## src/rtl/control_sequencer.sv

```systemverilog
// Hardwired control unit that steps a single-bus datapath through fetch (T0-T2)
// and a three-register ALU execute (T3-T5), halting on an undecodable opcode.
module control_sequencer (
    input  logic        clock,
    input  logic        clear,
    input  logic        run,
    input  logic [31:0] ir,
    output logic        PCout,
    output logic        IncPC,
    output logic        PCin,
    output logic        MARin,
    output logic        Read,
    output logic        MDRin,
    output logic        MDRout,
    output logic        IRin,
    output logic        Yin,
    output logic        Zin,
    output logic        Zlowout,
    output logic [15:0] Rin,
    output logic [15:0] Rout,
    output logic [3:0]  alu_op,
    output logic        done,
    output logic        illegal,
    output logic [15:0] instr_count
);

    typedef enum logic [2:0] {
        S_IDLE = 3'd0,
        S_T0   = 3'd1,
        S_T1   = 3'd2,
        S_T2   = 3'd3,
        S_T3   = 3'd4,
        S_T4   = 3'd5,
        S_T5   = 3'd6,
        S_HALT = 3'd7
    } state_t;

    state_t      r_state;
    state_t      w_next_state;
    logic        r_illegal;
    logic [15:0] r_instr_count;

    logic [4:0]  w_opcode;
    logic [3:0]  w_ra;
    logic [3:0]  w_rb;
    logic [3:0]  w_rc;
    logic [4:0]  w_decode;
    logic        w_legal;
    logic [3:0]  w_op;
    logic        w_unused_ir;

    // Returns {legal, alu_op}; anything outside the ALU opcode range is illegal.
    function automatic logic [4:0] decode_op(input logic [4:0] opcode);
        logic [4:0] result;
        case (opcode)
            5'b00011: result = {1'b1, 4'd1};
            5'b00100: result = {1'b1, 4'd2};
            5'b00101: result = {1'b1, 4'd3};
            5'b00110: result = {1'b1, 4'd4};
            5'b00111: result = {1'b1, 4'd5};
            5'b01000: result = {1'b1, 4'd6};
            5'b01001: result = {1'b1, 4'd7};
            5'b01010: result = {1'b1, 4'd8};
            5'b01011: result = {1'b1, 4'd9};
            default:  result = {1'b0, 4'd0};
        endcase
        return result;
    endfunction

    assign w_opcode    = ir[31:27];
    assign w_ra        = ir[26:23];
    assign w_rb        = ir[22:19];
    assign w_rc        = ir[18:15];
    assign w_unused_ir = ^ir[14:0];
    assign w_decode    = decode_op(w_opcode);
    assign w_legal     = w_decode[4];
    assign w_op        = w_decode[3:0];

    assign illegal     = r_illegal;
    assign instr_count = r_instr_count;

    // State register.
    always_ff @(posedge clock or negedge clear) begin
        if (!clear) begin
            r_state <= S_IDLE;
        end else begin
            r_state <= w_next_state;
        end
    end

    // Next-state logic; HALT is only left through clear.
    always_comb begin
        w_next_state = r_state;
        case (r_state)
            S_IDLE: begin
                if (run) begin
                    w_next_state = S_T0;
                end else begin
                    w_next_state = S_IDLE;
                end
            end
            S_T0:   w_next_state = S_T1;
            S_T1:   w_next_state = S_T2;
            S_T2:   w_next_state = S_T3;
            S_T3: begin
                if (w_legal) begin
                    w_next_state = S_T4;
                end else begin
                    w_next_state = S_HALT;
                end
            end
            S_T4:   w_next_state = S_T5;
            S_T5: begin
                if (run) begin
                    w_next_state = S_T0;
                end else begin
                    w_next_state = S_IDLE;
                end
            end
            S_HALT: w_next_state = S_HALT;
            default: w_next_state = S_IDLE;
        endcase
    end

    // Strobe decode; ir is only looked at in the execute states.
    always_comb begin
        PCout   = 1'b0;
        IncPC   = 1'b0;
        PCin    = 1'b0;
        MARin   = 1'b0;
        Read    = 1'b0;
        MDRin   = 1'b0;
        MDRout  = 1'b0;
        IRin    = 1'b0;
        Yin     = 1'b0;
        Zin     = 1'b0;
        Zlowout = 1'b0;
        Rin     = 16'h0000;
        Rout    = 16'h0000;
        alu_op  = 4'd0;
        done    = 1'b0;
        case (r_state)
            S_T0: begin
                PCout = 1'b1;
                MARin = 1'b1;
                IncPC = 1'b1;
                Zin   = 1'b1;
            end
            S_T1: begin
                Zlowout = 1'b1;
                PCin    = 1'b1;
                Read    = 1'b1;
                MDRin   = 1'b1;
            end
            S_T2: begin
                MDRout = 1'b1;
                IRin   = 1'b1;
            end
            S_T3: begin
                Rout = 16'h0001 << w_rb;
                Yin  = 1'b1;
            end
            S_T4: begin
                Rout   = 16'h0001 << w_rc;
                Zin    = 1'b1;
                alu_op = w_op;
            end
            S_T5: begin
                Zlowout = 1'b1;
                Rin     = 16'h0001 << w_ra;
                done    = 1'b1;
            end
            default: begin
                Rin  = 16'h0000;
                Rout = 16'h0000;
            end
        endcase
    end

    // Sticky illegal flag, raised on the T3->HALT transition.
    always_ff @(posedge clock or negedge clear) begin
        if (!clear) begin
            r_illegal <= 1'b0;
        end else if ((r_state == S_T3) && !w_legal) begin
            r_illegal <= 1'b1;
        end else begin
            r_illegal <= r_illegal;
        end
    end

    // Completed-instruction counter, bumped on each edge leaving T5.
    always_ff @(posedge clock or negedge clear) begin
        if (!clear) begin
            r_instr_count <= 16'h0000;
        end else if (r_state == S_T5) begin
            r_instr_count <= r_instr_count + 16'h0001;
        end else begin
            r_instr_count <= r_instr_count;
        end
    end

endmodule

```

## config.mk

```make
export PLATFORM = asap7
export DESIGN_NAME = control_sequencer
export DESIGN_NICKNAME = d
export VERILOG_FILES = /design/src/rtl/control_sequencer.sv
export SDC_FILE = /design/constraint.sdc
export NUM_CORES = 1
export LEC_CHECK = 0
export ABC_AREA = 1
export BUFFER_PORTS_ARGS = -buffer_cell BUFx2_ASAP7_75t_R
export CAP_MARGIN = 20
export CORE_MARGIN = 1
export CORE_UTILIZATION = 31
export CORNER = WC
export CTS_CLUSTER_SIZE = 40
export DETAILED_ROUTE_END_ITERATION = 12
export GPL_TIMING_DRIVEN = 0
export PLACE_DENSITY = 0.58
export SYNTH_ARGS = -nofsm -noshare
export SYNTH_HDL_FRONTEND = slang
export SYNTH_SLANG_ARGS = --single-unit
```

## constraint.sdc

```tcl
# times in ps, capacitances in fF
create_clock -name clock -period 940 [get_ports clock]
set_clock_uncertainty 5 [all_clocks]
set_input_delay 235 -clock clock [delete_from_list [all_inputs] [get_ports clock]]
set_output_delay 235 -clock clock [all_outputs]
set_load 5 [all_outputs]
```

==> metrics.cfg, run 1 <==
[sta]
max_freq_ghz=1.273
setup_tns_ps=0
slew_headroom=0.4956
rsz0062_at_grt=false
slew_violations=0
period_share=0.8356
setup_ws_ps=154.5
hold_violations=0
finalHoldWorstSlack_ps=87.48
period_needed_ps=785.5
tightest_slew_ps=161.4
setup_viol=0

[routing]
dr.pass1.iters=3
route.m3.wl_um=242
post_drt_wl_per_cell_um=1.428
num_vias=2140
drt-initial-drc-count=23
drc=0
avgViaCountPerCell=5.487
wl_m2_um=215
drt_wl_total_um=557
ant_nets=0
wl_m4_um=64

[pwr]
clkPwrFrac=0.095
combPwrFrac=0.683
pwr-share-seq=0.222
cellPowerDensity_nw_per_um2=3322
vdd_drop_max_mv=1.277
leakage_nw=399.9
internal_power_uw=53.82
power_switching_uw=65.03
switching_share=0.5453

[final_layout]
drive_gt1_frac=0.3789
nets=358
antenna_cells=0
syn_to_final_growth_pct=34.03
design_area_sq_um=35.90

[clocking]
cts_setup_buffers=0
cts_sinks=20
cts_resized=0
cts_tree=done
holdBufCountCts=0
h-tree-depth=1
clkTransAtPathRegs_ps=54
cts-root-buf=BUFx2
cts_buffers=3
ctsLongestPathBuffers=2
clock_latency_ps=69

[die]
die_x_um=11.30
ios=100
core_area_sq_um=84.77
rows=34
start_util=0.3160
die_y_um=11.30
dieArea_sq_um=127.6

[global_route]
grt_pass1_wl_um=897
grt_start_max_net_pins=21
grt_overflow=0
grt_pass1_vias=2069
grt_usage=0.05298

[placement]
placedInstanceArea_sq_um=35.50
portBuffers=81
hpwl_um=472
dp_slack_ps=181.2
gp_congestion=0.5124

[worst_setup_path]
cp_cell_sequence=INVx5, NOR2x2, NAND2x2, NOR2x1, OAI21x1, NOR3x1, BUFx2
critPathMaxFanout=8
cpPeakStageDelay_ps=137
critPathLaunchType=flip-flop
cpMaxStageDelayCell=DFFASRHQNx1
cp-end-kind=output port
worstPathArrival_ps=545
worst_ep_required_time_ps=700
crit_type=flip-flop to output port

[logic_synthesis]
async_reset_ff_frac=1.000
synth_common_cells=INVx1 (33), NAND2x1 (28), NOR2x1 (28), DFFASRHQNx1 (20), NOR3x1 (18)
yosys-top-cells-area=DFFASRHQNx1 (28%), NOR3x1 (11%), NAND2x1 (9.1%), NOR2x1 (9.1%), AND4x1 (6.5%)
synth-seq-cells=20
synth_area_sq_um=26.78
syn_inst=218
synth_most_common_cell=INVx1
yosys_warnings=1
ys.flop_type=DFFASRHQNx1
yosys.area.top_type=DFFASRHQNx1
yosysSeqAreaShare=0.2831
avgSynthCellArea_sq_um=0.1229
synth_top_area_share=0.2831
synth_cell_type_count=26

[status]
status=completed

[job]
cap_viol_max_count=0

[min_path]
hold_class=flip-flop to flip-flop

-- flip-flops by register name, summed over array words and instances, names as in the netlist --
name and flops:
instr_count 16, r_state 3, illegal 1
-- routing by layer --
metal / global-route usage / vias to the layer above / share of wire
M7: 0 / - / 0
M6: 0 / 0 / 0
M5: 0.02446 / 0 / 0.063
M4: 0.02228 / 41 / 0.11
M3: 0.09441 / 110 / 0.43
M2: 0.1201 / 1103 / 0.39
M1: - / 886 / -
-- stage by stage --
stage / power, mW / utilization / cells
after global routing: 0.1243 / 0.4235 / 390
after floorplan: 0.09250 / - / 237
after detailed placement: 0.1091 / 0.4188 / 386
after global placement: 0.1088 / 0.4188 / 386
after CTS: 0.1205 / 0.4235 / 390
final: 0.1193 / 0.4235 / 390
-- critical path: cells and delay by family, from the launching register on --
kind                   cells  cell delay, ps
AND/OR/NAND/NOR            4             169
flip-flops                 1             137
buffers and inverters      2              91
AO/OA/AOI/OAI              1              76
-- path summary, 6_finish.rpt --
kind | depth (start not counted) | start | endpoint | slack (ps)
setup / recovery | 7 | r_state[1]$_DFF_PN0_ | Rout[3] | 155
hold / removal | 1 | instr_count[6]$_DFFE_PN0P_ | instr_count[6]$_DFFE_PN0P_ | 87
setup reg to reg | 6 | r_state[2]$_DFF_PN0_ | instr_count[7]$_DFFE_PN0P_ | 467
hold reg to reg | 1 | instr_count[6]$_DFFE_PN0P_ | instr_count[6]$_DFFE_PN0P_ | 87
max in group asynchronous | 1 | clear | instr_count[4]$_DFFE_PN0P_ | 723
min in group asynchronous | 1 | clear | instr_count[12]$_DFFE_PN0P_ | 169
-- power groups by stage --
stage	registers (mW)	clock network [mW]	logic (mW)
after floorplan	0.0264	0	0.0661
after global placement	0.0268	0	0.0820
after detailed placement	0.0269	0	0.0822
after CTS	0.0264	0.0117	0.0824
after global routing	0.0268	0.0122	0.0853
final	0.0264	0.0114	0.0815
-- cell usage in the layout, fill, tap and decap left out --
master       instances
AND2x2               4
AND3x1               6
AND4x1              17
AO21x1               9
AO32x1               1
AOI21x1              4
BUFx2               95
BUFx6f               1
BUFx8                1
DFFASRHQNx1         20
INVx1               33
INVx2                2
INVx5                1
INVx8                1
NAND2x1             28
NAND2x2              1
NAND3x1              6
NAND3x2              1
NOR2x1              28
NOR2x2               3
NOR3x1              18
OA21x2               3
OAI21x1             10
OR2x2                1
OR4x2                1
TIEHIx1             20
XOR2x2               7
-- cells by family after synthesis --
| group | share of synthesized area |
|---|---|
| AND/OR/NAND/NOR | 0.4643 |
| buffers and inverters | 0.1029 |
| AO/OA/AOI/OAI | 0.1062 |
| flip-flops | 0.2831 |
| XOR/XNOR | 0.04192 |
| other | 0.001633 |
-- area by class of cell --
| cell class | instances | area, sq um |
|---|---|---|
| plain buffers | 12 | 0.9477 |
| clock buffers | 4 | 0.3937 |
| multi-input cells | 148 | 16.40 |
| inverters | 37 | 1.808 |
| tie cells | 20 | 0.8748 |
| repair buffers | 81 | 5.905 |
| flip-flops and latches | 20 | 7.582 |
| well taps | 68 | 1.983 |
| fillers | 471 | 48.87 |
Note: power is estimated with default switching activity, not from simulation.
==> inputs of run 2 (changes only) <==
- PLACE_DENSITY: 0.58 -> 0.6
- clock period: 940 -> 632 ps (I/O delays scaled with it)
==> metrics.cfg, run 2 (synthesized netlist as in run 1, its figures left out) <==
[final_layout]
drive_gt1_frac=0.4222
syn_to_final_growth_pct=39.74
largest_reg_flops=16
fin_cells=402
final_common_cell=BUFx2
mostFrequentLayoutCells=BUFx2 (101), INVx1 (33), NOR2x1 (28)
nets=371
antenna_cells=0

[clocking]
ctsLongestPathBuffers=2
cts_buffers=3
clkTransAtPathRegs_ps=50
cts_tree=done
cts_sinks=20
holdBufCountCts=0
cts-root-buf=BUFx2
h-tree-depth=1
clock_latency_ps=67

[placement]
portBuffers=81
gp_congestion=0.5364
hpwl_um=471.7
dp.cells=386

[min_path]
min_path_cells=1
min_to=instr_count[6]$_DFFE_PN0P_
hold_class=flip-flop to flip-flop
worstHoldStart=instr_count[6]$_DFFE_PN0P_

[pwr]
cellPowerDensity_nw_per_um2=5053
vdd_drop_max_mv=2.277
leakage_nw=426.8

[routing]
drc=0
drt-initial-drc-count=28
dr.pass1.iters=2
ant_nets=0
num_vias=2185
post_drt_wl_per_cell_um=1.410
avgViaCountPerCell=5.435
drt_wl_total_um=567

[global_route]
grt_pass1_vias=2092
grt_usage=0.05428
grt_overflow=0
grt_start_max_net_pins=21
grt_pass1_wl_um=927

[die]
die_x_um=11.30
core_area_sq_um=84.77
ios=100
start_util=0.3160
die_y_um=11.30
dieArea_sq_um=127.6
rows=34

[worst_setup_path]
critPathMaxFanout=8
worst_ep_required_time_ps=469
rr_endpoint=instr_count[7]$_DFFE_PN0P_
r2r_slack_ps=197
cp-end-kind=output port
cp_cell_sequence=BUFx3, OR4x2, NAND2x2, NOR3x1, BUFx2
critPathLaunchType=flip-flop
critical_path_depth=5
worstPathArrival_ps=455
cpMaxStageDelayCell=DFFASRHQNx1
crit_type=flip-flop to output port
cp_num_buf_inv=2
reg2regPathDepth=7
r2r_start=r_state[1]$_DFF_PN0_
critical_path.top_delay_family=simple AND/OR/NAND/NOR gates
cpPeakStageDelay_ps=125

[status]
status=completed

[sta]
rsz0062_at_grt=true
hold_violations=0
period_needed_ps=617.6
tightest_slew_ps=130.1
slew_headroom=0.5934
slew_violations=0
setup_viol=0
finalHoldWorstSlack_ps=88.48
period_share=0.9772
max_freq_ghz=1.619

[job]
cap_viol_max_count=0

run 2: cell count changes in the layout (fill, tap and decap cells not counted), moves of 3 or more:
cell,change
NAND2x2,+7
BUFx2,+6
NAND2x1,-7
BUFx3,+4
BUFx6f,+3
run 2: power by group:
part	switching, mW	leakage [nW]	internal (mW)
clock network	0.00842	2.83	0.00385
registers	0.00610	41.6	0.0315
logic	0.0872	382	0.0517
total	0.102	427	0.0870
run 2: worst max path at each step:
stage / start / to / slack [ps]
final: r_state[2]$_DFF_PN0_ / Rout[12] / 14
after global routing: r_state[1]$_DFF_PN0_ / Rout[7] / -1
after CTS: r_state[1]$_DFF_PN0_ / Rout[7] / 2
after detailed placement: r_state[1]$_DFF_PN0_ / Rout[0] / 10
after global placement: r_state[1]$_DFF_PN0_ / Rout[3] / 10
after floorplan: r_state[1]$_DFF_PN0_ / Rout[0] / 58
run 2: timing repair:
item | 4_1_cts | 5_1_grt
pin swaps | 2 | 2
setup endpoints to repair | 27 | 16
resized for setup | 10 | 3
setup buffers | 7 | 7
hold endpoints to repair | 0 | 0
run 2: final cells by class:
cell class | instances | area (sq um)
Buffer | 11 | 0.8748
Clock buffer | 3 | 0.2187
Fill cell | 452 | 47.34
Inverter | 37 | 1.823
Multi-Input combinational cell | 148 | 16.87
Sequential cell | 20 | 7.582
Tap cell | 68 | 1.983
Tie cell | 20 | 0.8748
Timing Repair Buffer | 95 | 7.203
run 2: metal layers:
layer / GRT usage / wire length [um]
M6: 0 / 0
M2: 0.1219 / 220
M4: 0.02099 / 56
M3: 0.09985 / 254
M5: 0.02413 / 36
M7: 0 / 0
run 2: worst reg2reg max path, stage delays in order, from the launching register on:
cell and delay, ps:
DFFASRHQNx1 117, INVx5 26, BUFx2 40, NAND3x2 46, NOR2x2 56, INVx1 36
NOR2x1 31, XOR2x2 54
run 2: through the flow:
stage / setup TNS (ps) / area, sq um / power, mW / utilization / setup slack [ps]
3_3_place_gp: 0 / 35.50 / 0.1616 / 0.4188 / 10.13
5_1_grt: -1.643 / 37.43 / 0.1974 / 0.4415 / -1.175
3_5_place_dp: 0 / 35.50 / 0.1621 / 0.4188 / 9.574
6_report: 0 / 37.43 / 0.1891 / 0.4415 / 14.41
4_1_cts: 0 / 36.87 / 0.1856 / 0.4350 / 2.307
2_1_floorplan: 0 / 27.61 / 0.1375 / - / 57.97
==> inputs of run 3 (changes only) <==
- PLACE_DENSITY: 0.6 -> 0.67
==> metrics.cfg, run 3 (synthesized netlist as in run 1, its figures left out) <==
[placement]
hpwl_um=457.8
portBuffers=81
gp_congestion=0.5211

[routing]
post_drt_wl_per_cell_um=1.397
avgViaCountPerCell=5.563
drt_wl_total_um=556
dr.pass1.iters=3
ant_nets=0
drc=0
drt-initial-drc-count=36
num_vias=2214

[sta]
tightest_slew_ps=137.0
max_freq_ghz=1.627
period_needed_ps=614.7
slew_headroom=0.5719
slew_violations=0
rsz0062_at_grt=true
period_share=0.9726
setup_viol=0
hold_violations=0

[status]
status=completed

[final_layout]
fin_util=0.4413
antenna_cells=0
drive_gt1_frac=0.4212
nets=366
final_common_cell=BUFx2
largest_reg_flops=16
syn_to_final_growth_pct=39.69
mostFrequentLayoutCells=BUFx2 (89), INVx1 (33), NOR2x1 (27)

[clocking]
cts_tree=done
cts_sinks=20
clock_latency_ps=70
h-tree-depth=1
ctsLongestPathBuffers=2
cts-root-buf=BUFx2
clkTransAtPathRegs_ps=56
cts_buffers=3

[worst_setup_path]
critPathMaxFanout=8
cpPeakStageDelay_ps=117
cp-end-kind=output port
worstPathArrival_ps=452
critPathLaunchType=flip-flop
cp_num_buf_inv=3
critical_path.top_delay_family=simple AND/OR/NAND/NOR gates
worst_ep_required_time_ps=469
cp_cell_sequence=INVx5, BUFx6f, OR4x2, NAND2x2, NOR3x1, BUFx3
crit_type=flip-flop to output port
cpMaxStageDelayCell=DFFASRHQNx1

[pwr]
internal_power_uw=88.28
clkPwrFrac=0.089
leakage_nw=435.5
combPwrFrac=0.712
switching_share=0.5352
cellPowerDensity_nw_per_um2=5101
pwr-share-seq=0.199
p_total_uw=190.9
power_switching_uw=102.1
vdd_drop_max_mv=2.272

[die]
start_util=0.3160
die_y_um=11.30
die_x_um=11.30
dieArea_sq_um=127.6
ios=100
core_area_sq_um=84.77
rows=34

[global_route]
grt_start_max_net_pins=21
grt_usage=0.05288
grt_pass1_wl_um=901
grt_overflow=0
grt_pass1_vias=2097

[job]
cap_viol_max_count=0

[min_path]
hold_class=flip-flop to flip-flop

run 3: cell count changes in the layout (fill, tap and decap cells not counted), sizes merged:
cell,delta
BUF,-4
run 3: power by group through the flow:
stage | Sequential (mW) | Combinational (mW) | Clock [mW]
after floorplan | 0.0393 | 0.0981 | 0
after global placement | 0.0399 | 0.122 | 0
after detailed placement | 0.0401 | 0.122 | 0
after CTS | 0.0381 | 0.131 | 0.0174
after global routing | 0.0386 | 0.142 | 0.0182
final | 0.0380 | 0.136 | 0.0170
run 3: final timing paths:
check,slack (ps),depth (start not counted),from,endpoint
setup reg to reg,198,6,r_state[2]$_DFF_PN0_,instr_count[7]$_DFFE_PN0P_
min in group asynchronous,91,1,clear,instr_count[6]$_DFFE_PN0P_
hold reg to reg,88,1,instr_count[6]$_DFFE_PN0P_,instr_count[6]$_DFFE_PN0P_
setup / recovery,17,6,r_state[1]$_DFF_PN0_,Rout[14]
hold / removal,88,1,instr_count[6]$_DFFE_PN0P_,instr_count[6]$_DFFE_PN0P_
max in group asynchronous,490,1,clear,r_state[2]$_DFF_PN0_
run 3: repair_timing:
item                                    4_1_cts  5_1_grt
setup buffers                                 6        3
pin swaps                                     2        6
endpoints found under the setup margin       28       24
resized for setup                             6       16
hold buffers                                  0        0
run 3: layout make-up:
| type | instances | area, sq um |
|---|---|---|
| well taps | 68 | 1.983 |
| fillers | 440 | 47.36 |
| plain buffers | 11 | 0.8748 |
| multi-input cells | 148 | 16.94 |
| repair buffers | 90 | 6.940 |
| clock buffers | 4 | 0.3937 |
| inverters | 37 | 1.823 |
| flip-flops and latches | 20 | 7.582 |
| tie cells | 20 | 0.8748 |
run 3: per-layer routing:
| metal | GRT usage | vias up | wire length (um) |
|---|---|---|---|
| M1 | - | 902 | - |
| M5 | 0.01810 | 0 | 27 |
| M3 | 0.09886 | 122 | 256 |
| M4 | 0.02034 | 45 | 60 |
| M7 | 0 | - | 0 |
| M6 | 0 | 0 | 0 |
| M2 | 0.1218 | 1145 | 212 |
run 3: through the flow:
step / instance area (sq um) / setup TNS (ps) / std cells / setup WS, ps / hold slack [ps]
6_report: 37.41 / 0 / 398 / 17.34 / 88.26
5_1_grt: 37.41 / -4.765 / 398 / -1.867 / 91.51
4_1_cts: 36.71 / 0 / 395 / 0.2596 / 88.11
3_5_place_dp: 35.50 / 0 / 386 / 8.082 / 89.33
3_3_place_gp: 35.50 / 0 / 386 / 11.05 / 88.20
2_1_floorplan: 27.61 / 0 / 237 / 57.97 / 84.76
